`src/rtl/digit_scan_counter.sv`:
```
// Prescaled multi-digit up/down counter (BCD or hex) with a time-multiplexed digit scanner.
// Define LEADING_ZERO_BLANK_EN to blank leading zero digits during their scan slots.
module digit_scan_counter #(
    parameter int N_DIGITS = 4,
    parameter int TICK_DIV = 50000000,
    parameter int SCAN_DIV = 50000,
    parameter int RADIX    = 10
) (
    input  logic                  clk,
    input  logic                  rst_n,
    input  logic                  en,
    input  logic                  up,
    input  logic                  clr,
    output logic [3:0]            dig,
    output logic [N_DIGITS-1:0]   an,
    output logic [4*N_DIGITS-1:0] count,
    output logic                  wrap
);
    localparam int PW = $clog2(TICK_DIV);
    localparam int SW = $clog2(SCAN_DIV);
    localparam int IW = (N_DIGITS > 1) ? $clog2(N_DIGITS) : 1;
    localparam logic [PW-1:0] TICK_MAX = PW'(TICK_DIV - 1);
    localparam logic [SW-1:0] SCAN_MAX = SW'(SCAN_DIV - 1);
    localparam logic [IW-1:0] IDX_MAX  = IW'(N_DIGITS - 1);
    localparam logic [3:0]    DIG_MAX  = 4'(RADIX - 1);

    logic [PW-1:0]         presc;
    logic [SW-1:0]         scan_cnt;
    logic [IW-1:0]         scan_idx;
    logic [IW-1:0]         idx_nxt;
    logic                  tick;
    logic                  roll;
    logic                  scan_last;
    logic [4*N_DIGITS-1:0] count_nxt;
    logic [3:0]            cur;
    logic [3:0]            dig_nxt;
    logic [N_DIGITS-1:0]   an_nxt;
`ifdef LEADING_ZERO_BLANK_EN
    logic                  blank;
`endif

    assign tick = en && (presc == TICK_MAX);

    // Ripple carry/borrow: roll stays set only if every digit wrapped.
    always_comb begin
        count_nxt = count;
        roll      = 1'b1;
        cur       = '0;
        for (int unsigned i = 0; i < N_DIGITS; i++) begin
            cur = count[4*i +: 4];
            if (roll) begin
                if (up) begin
                    if (cur == DIG_MAX) begin
                        count_nxt[4*i +: 4] = '0;
                    end else begin
                        count_nxt[4*i +: 4] = cur + 4'd1;
                        roll                = 1'b0;
                    end
                end else begin
                    if (cur == '0) begin
                        count_nxt[4*i +: 4] = DIG_MAX;
                    end else begin
                        count_nxt[4*i +: 4] = cur - 4'd1;
                        roll                = 1'b0;
                    end
                end
            end
        end
    end

    always_ff @(posedge clk or negedge rst_n) begin
        if (!rst_n) begin
            presc <= '0;
            count <= '0;
            wrap  <= 1'b0;
        end else if (clr) begin
            presc <= '0;
            count <= '0;
            wrap  <= 1'b0;
        end else begin
            wrap <= 1'b0;
            if (en) begin
                if (tick) begin
                    presc <= '0;
                    count <= count_nxt;
                    wrap  <= roll;
                end else begin
                    presc <= presc + 1'b1;
                end
            end
        end
    end

    // dig/an are derived from the index they will hold next, so both register together.
    always_comb begin
        scan_last = (scan_cnt == SCAN_MAX);
        idx_nxt   = scan_idx;
        if (scan_last) begin
            idx_nxt = (scan_idx == IDX_MAX) ? '0 : scan_idx + 1'b1;
        end
        dig_nxt = count[4*idx_nxt +: 4];
        an_nxt  = ~(N_DIGITS'(1) << idx_nxt);
`ifdef LEADING_ZERO_BLANK_EN
        blank = (idx_nxt != '0);
        for (int unsigned i = 0; i < N_DIGITS; i++) begin
            if ((i >= 32'(idx_nxt)) && (count[4*i +: 4] != '0)) begin
                blank = 1'b0;
            end
        end
        if (blank) begin
            an_nxt = '1;
        end
`endif
    end

    always_ff @(posedge clk or negedge rst_n) begin
        if (!rst_n) begin
            scan_cnt <= '0;
            scan_idx <= '0;
            dig      <= '0;
            an       <= ~(N_DIGITS'(1));
        end else begin
            scan_cnt <= scan_last ? '0 : scan_cnt + 1'b1;
            scan_idx <= idx_nxt;
            dig      <= dig_nxt;
            an       <= an_nxt;
        end
    end

endmodule
```
`config.mk`:
```
export PLATFORM = ihp-sg13g2
export DESIGN_NAME = digit_scan_counter
export DESIGN_NICKNAME = d
export VERILOG_FILES = /design/src/rtl/digit_scan_counter.sv
export SDC_FILE = /design/constraint.sdc
export NUM_CORES = 1
export LEC_CHECK = 0
export BUFFER_PORTS_ARGS = -buffer_cell sg13g2_buf_4
export CORE_ASPECT_RATIO = 0.9
export CORE_MARGIN = 35
export CORE_UTILIZATION = 60
export DETAILED_ROUTE_END_ITERATION = 10
export PLACE_DENSITY = 0.89
export SLEW_MARGIN = 20
export SYNTH_ARGS = -nofsm -noshare
export SYNTH_HDL_FRONTEND = slang
export SYNTH_SLANG_ARGS = --single-unit
```
`constraint.sdc`:
```
create_clock -name clk -period 2 [get_ports clk]
set_input_delay 0.2 -clock clk [delete_from_list [all_inputs] [get_ports clk]]
set_output_delay 0.2 -clock clk [all_outputs]
set_load 0.005 [all_outputs]
```
==> out/results.ini, run 1 <==
[sta]
drv_fanout=1
fin_crit_sh=0.832
fin_setup_tns_ps=0
fmax_mhz=601
finalSetupViolCount=0
fin_skew_ps=3.48
period_needed_ps=1660
worst_pin_slew_ps=425
rsz0062_at_grt=no
hold_viol_final=0
slew_headroom=0.831
drv_slew=0

[critical_path]
worst-setup-path-type=reg -> reg
r2r_start=presc[3]$_DFFE_PN0P_
rrSetupSlack_ps=340
cp-end-kind=register
crit_chain=nand4_1 > or4_1 > nor4_2 > mux2_2 > nor2_1
cpMaxStageDelayCell=nor4_2
start_kind=register
cp_max_fo=8
cp_data_arrival_time_ps=1850
r2r-end=count[11]$_DFFE_PN0P_
reg2regPathDepth=5
slowest_delay_ps=360
critical_path_required_ps=2190

[clocking]
clk_pin_slew_ps=30
cts_setup_buffers=0
clkLatencyLatePin_ps=330
h-tree-depth=4
cts_tree=done
clockRootBuffer=buf_4
cts_buffers=17
cts.path.max_buffers=2
postCtsHoldBufs=0
cts_sinks=69
cts_resized=0

[synth]
ys_warn_count=1
synth.net_count=489
synth_cells=484
ys_seq_area_frac=0.451
synth_top_flop_cell=dfrbpq_1
ys_ff_latch=69
synth_area_per_cell_sq_um=15.5
synthTopCellsByArea=dfrbpq_1 45%, xnor2_1 7.4%, nor2_1 6.8%, mux2_1 3.9%, buf_1 3.5%
synth_area_sq_mm=0.00749
synth_common_cells=70 x nor2_1, 69 x dfrbpq_1, 38 x xnor2_1
yosysMostFrequentCell=nor2_1
synth.top_cell.area_share=0.451
yosysTopAreaCell=dfrbpq_1
yosys.cell_types.count=32

[floorplanning]
die_w_um=188
die_h_um=176
fp.dieArea_sq_mm=0.0330
tap_cells=0
num_rows=27
core-area_sq_mm=0.0120
io_pins=30
start_util=0.624

[finish]
final_nets=537
n_antenna_cell=0
area.growth.synth_to_final_pct=11.0
nFillCells=532
drive_above_1_share=0.0961

[placement]
port_buffers=29
dp_hpwl_um=10600
gp_congestion=0.499

[drt]
drt_iter0_markers=283
drc=0
vias=3643
antenna_left=0
routedWlPerCell_um=25.8
vias_per_cell=6.73
first_pass_iters=4
routed_wl_um=13900

[global_route]
use_metal3=0.0846
use_metal4=0.00171
grt.metal2_usage=0.150
antenna_found_initial=0
grt_start_max_net_pins=17
busiest_layer=Metal2
grt_use_total=0.0571
grt_pass1_wl_um=22500
grt_pass1_vias=3485
grt-ovfl-total=0

[outcome]
status=complete, but fails checks
violations=max-fanout violations

[run]
cap_violations=0

[pwr]
peakVddDrop_mv=7.12
p_total_mw=2.95
p_leak_nw=283
p_per_area_mw_per_mm2=356

[worst_hold_path]
hp-class=in -> async

## registers in the layout, summed over array words and instances, names as in the netlist
signal    flops
scan_idx      2
wrap          1
dig           4
an            4
presc        26
count        16
scan_cnt     16
## per-stage QoR
step                cell area [sq um]  hold slack, ps  cells  worst slack, ps  utilization
floorplan                        7490             259    484              505            -
global route                     8310            36.0    541              209        0.692
CTS                              8310            51.5    541              382        0.692
global placement                 7860             269    513              426        0.655
finish                           8310            67.4    541              336        0.692
detailed placement               7860             279    513              356        0.655
## logic make-up after synthesis
group           Yosys count  synth area share
flops                    69             0.451
xor+xnor                 48            0.0930
mux                      17            0.0414
simple gates            226             0.272
buf+inv                  70            0.0681
compound gates           54            0.0739
## where the power goes
group	internal, mW	switching (mW)
registers	1.86	0.00315
logic	0.0209	0.0490
clock network	0.619	0.401
total	2.50	0.453
## cell usage in the layout, fill, tap and decap left out
| cell type | Yosys | layout |
|---|---|---|
| mux2_2 | 1 | 1 |
| nor2b_1 | 16 | 16 |
| buf_2 | 0 | 1 |
| inv_1 | 29 | 40 |
| nand4_1 | 13 | 13 |
| nand3_1 | 20 | 20 |
| a21o_1 | 3 | 3 |
| o21ai_1 | 25 | 25 |
| nor2_1 | 70 | 70 |
| xor2_1 | 10 | 10 |
| a221oi_1 | 8 | 8 |
| and2_1 | 12 | 12 |
| buf_1 | 36 | 40 |
| nand2_2 | 1 | 1 |
| nand2b_1 | 13 | 13 |
| dfrbpq_1 | 69 | 69 |
| nand2_1 | 21 | 21 |
| or2_1 | 8 | 8 |
| and4_1 | 9 | 9 |
| or4_1 | 1 | 1 |
| nor4_1 | 15 | 15 |
| xnor2_1 | 38 | 38 |
| mux2_1 | 16 | 16 |
| nor3_1 | 18 | 18 |
| a21oi_1 | 13 | 13 |
| nand3b_1 | 1 | 1 |
| nor4_2 | 1 | 1 |
| or3_2 | 2 | 2 |
| buf_8 | 2 | 16 |
| and3_1 | 3 | 3 |
| or3_1 | 2 | 2 |
| a22oi_1 | 5 | 5 |
| buf_4 | 3 | 30 |
## worst max path at each step
stage | start | endpoint | slack [ps] | cells past startpoint
final | presc[3]$_DFFE_PN0P_ | count[11]$_DFFE_PN0P_ | 340 | 5
after global routing | presc[3]$_DFFE_PN0P_ | count[11]$_DFFE_PN0P_ | 210 | 5
after CTS | presc[3]$_DFFE_PN0P_ | count[12]$_DFFE_PN0P_ | 380 | 5
after detailed placement | en | count[2]$_DFFE_PN0P_ | 360 | 7
after global placement | en | count[12]$_DFFE_PN0P_ | 430 | 6
after floorplan | en | count[12]$_DFFE_PN0P_ | 500 | 8
## metal layers
metal   wire length (um)  share of wire  up-vias
Metal3              5850           0.42      183
Metal4               873          0.063        2
Metal5                16         0.0011        -
Metal1                 -              -     1788
Metal2              7200           0.52     1670
## critical path: cells and delay by family (launching register included)
family	cells	cell delay (ps)
flip-flops	1	240
multiplexers	1	260
AND/OR/NAND/NOR	4	1020
## layout make-up
cell class,instances,area (sq um),area share
multi-input combinational,345,3600,0.433
sequential,69,3380,0.407
timing repair buffer,70,720,0.0867
clock buffer,17,392,0.0472
inverter,29,158,0.0190
clock inverter,11,59.9,0.00721
No activity file was read; power rests on OpenSTA's default activity.
==> run 2, diff against run 1 <==
--- a/config.mk
+++ b/config.mk
@@ -5,10 +5,11 @@
 export SDC_FILE = /design/constraint.sdc
 export NUM_CORES = 1
 export LEC_CHECK = 0
+export ABC_AREA = 1
 export BUFFER_PORTS_ARGS = -buffer_cell sg13g2_buf_4
 export CORE_ASPECT_RATIO = 0.9
 export CORE_MARGIN = 35
-export CORE_UTILIZATION = 60
+export CORE_UTILIZATION = 59
 export DETAILED_ROUTE_END_ITERATION = 10
 export PLACE_DENSITY = 0.89
 export SLEW_MARGIN = 20
==> constraint.sdc (replaced) <==
create_clock -name clk -period 1.6 [get_ports clk]
set_input_delay 0.16 -clock clk [delete_from_list [all_inputs] [get_ports clk]]
set_output_delay 0.16 -clock clk [all_outputs]
set_load 0.005 [all_outputs]
==> out/results.ini, run 2 <==
[sta]
rsz0062_at_grt=yes
hold_viol_final=0
drv_slew=0
fin_skew_ps=3.54
fmax_mhz=652
worst_pin_slew_ps=252
hold-worst-slack_ps=41.1
finalSetupViolCount=0
fin_ws_ps=66.7
drv_fanout=1
fin_crit_sh=0.958
period_needed_ps=1530
slew_headroom=0.900

[clocking]
cts_tree=done
clk_pin_slew_ps=30
cts_sinks=69
clkLatencyLatePin_ps=330
cts_buffers=17
h-tree-depth=4
postCtsHoldBufs=0
clockRootBuffer=buf_4
cts.path.max_buffers=2

[global_route]
busiest_layer=Metal2
grt.metal2_usage=0.142
grt_pass1_vias=3208
use_metal3=0.0833
grt-ovfl-total=0
grt_pass1_wl_um=20100
use_metal4=0.00171
grt_start_max_net_pins=17
antenna_found_initial=0
grt_use_total=0.0551

[synth]
synth_cells=448
synth_top_flop_cell=dfrbpq_1
synth_mux_area_frac=0.00550
synthXorXnorAreaFrac=0.0462
synth.net_count=453
ys_warn_count=1
synth.top_cell.area_share=0.512
ys_seq_area_frac=0.512
synth_common_cells=73 x inv_1, 69 x dfrbpq_1, 59 x nand2_1
yosysMostFrequentCell=inv_1
synth-compound-area-share=0.0989
synthSimpleGateAreaFrac=0.271
yosys.cell_types.count=27
ys_ff_latch=69
yosysTopAreaCell=dfrbpq_1
synth_area_sq_mm=0.00660
synth_comb_area_leader=simple AND/OR/NAND/NOR gates
synthTopCellsByArea=dfrbpq_1 51%, nand2_1 6.5%, nor2_1 6.2%, inv_1 6.0%, nor3_1 4.1%
synth_area_per_cell_sq_um=14.7

[outcome]
status=complete, but fails checks
violations=max-fanout violations

[finish]
final_nets=531
drive_above_1_share=0.129
top_register=presc
layout_commonest_cell=inv_1
largest_registers=presc: 26 flops, count: 16 flops, scan_cnt: 16 flops
finish.instance_area_sq_mm=0.00775
area.growth.synth_to_final_pct=17.3
most-common-layout-cells=84 x inv_1, 69 x dfrbpq_1, 57 x nand2_1
n_antenna_cell=0
largest_register_ffs=26
fin_util=0.736

[floorplanning]
die_w_um=181
num_rows=25
tap_cells=0
start_util=0.627
core-area_sq_mm=0.0105
io_pins=30
fp.dieArea_sq_mm=0.0309
die_h_um=170

[critical_path]
worst-setup-path-type=reg -> reg
cp_max_fo=5
cp-end-kind=register
slowest_delay_ps=190
crit_start=presc[0]$_DFFE_PN0P_
cpMaxStageDelayCell=dfrbpq_1
crit_chain=nand2_1 > nor2_2 > nand4_1 > nor3_2 > nand4_1 > buf_2 > nor3_2 > nand3_1 > nand2_1 > nor2b_1
cp_data_arrival_time_ps=1740
start_kind=register
crit_buf_inv=1
critical_path_required_ps=1810
r2r_start=presc[0]$_DFFE_PN0P_
cp_top_family=simple AND/OR/NAND/NOR gates

[worst_hold_path]
hp-class=in -> async

[pwr]
peakVddDrop_mv=7.99
p_per_area_mw_per_mm2=474
p_leak_nw=220

[drt]
vias=3414
vias_per_cell=6.38
drc=0
drt_iter0_markers=335
routed_wl_um=12800
routedWlPerCell_um=23.8
first_pass_iters=5
antenna_left=0

[placement]
port_buffers=29
placed_area_sq_mm=0.00719
dp_slack_ps=8.78
dp_hpwl_um=9680
gp_congestion=0.504

[run]
cap_violations=0

run 2: kinds of logic after synthesis:
family / count (synthesis)
simple gates: 211
mux: 2
buf+inv: 78
xor+xnor: 21
compound gates: 67
flops: 69
run 2: routing by layer:
metal   vias to the layer above  wire [um]
Metal5                        -          8
Metal4                        4        933
Metal3                      188       5310
Metal2                     1527       6500
Metal1                     1695          -
run 2: layout make-up:
class,instances,area [sq um]
Timing Repair Buffer,63,679
Inverter,74,408
Clock buffer,17,392
Clock inverter,11,59.9
Fill cell,460,2780
Multi-Input combinational cell,301,2830
Sequential cell,69,3380
run 2: repair_timing:
action | 4_1_cts | 5_1_grt
pin swaps | 1 | 5
endpoints found under the setup margin | 1 | 19
setup buffers | 1 | 6
cloned | 0 | 0
resized for setup | 0 | 8
run 2: report_power, final:
part / switching [mW] / internal, mW
clock network: 0.476 / 0.773
logic: 0.0616 / 0.0254
registers: 0.00375 / 2.33
total: 0.542 / 3.13
run 2: final timing paths:
kind | end | slack, ps | depth (start not counted)
min in group clk | presc[16]$_DFFE_PN0P_ | 50 | 3
max reg2reg | presc[25]$_DFFE_PN0P_ | 70 | 10
max | presc[25]$_DFFE_PN0P_ | 70 | 10
max in group asynchronous | count[14]$_DFFE_PN0P_ | 1020 | 3
min reg2reg | scan_cnt[1]$_DFF_PN0_ | 280 | 1
min | presc[24]$_DFFE_PN0P_ | 40 | 1
run 2: worst register-to-register path, stage by stage, from the launching register on:
cell	delay (ps)
dfrbpq_1	190
nand2_1	80
nor2_2	110
nand4_1	190
nor3_2	120
nand4_1	140
buf_2	120
nor3_2	160
nand3_1	140
nand2_1	60
nor2b_1	100
run 2: stage by stage:
| stage | setup TNS, ps | power [mW] | instances |
|---|---|---|---|
| 6_report | 0 | 3.67 | 535 |
| 5_1_grt | -55.3 | 3.77 | 535 |
| 4_1_cts | 0 | 3.69 | 529 |
| 3_5_place_dp | 0 | 2.44 | 500 |
| 3_3_place_gp | 0 | 2.44 | 500 |
| 2_1_floorplan | 0 | 2.39 | 448 |
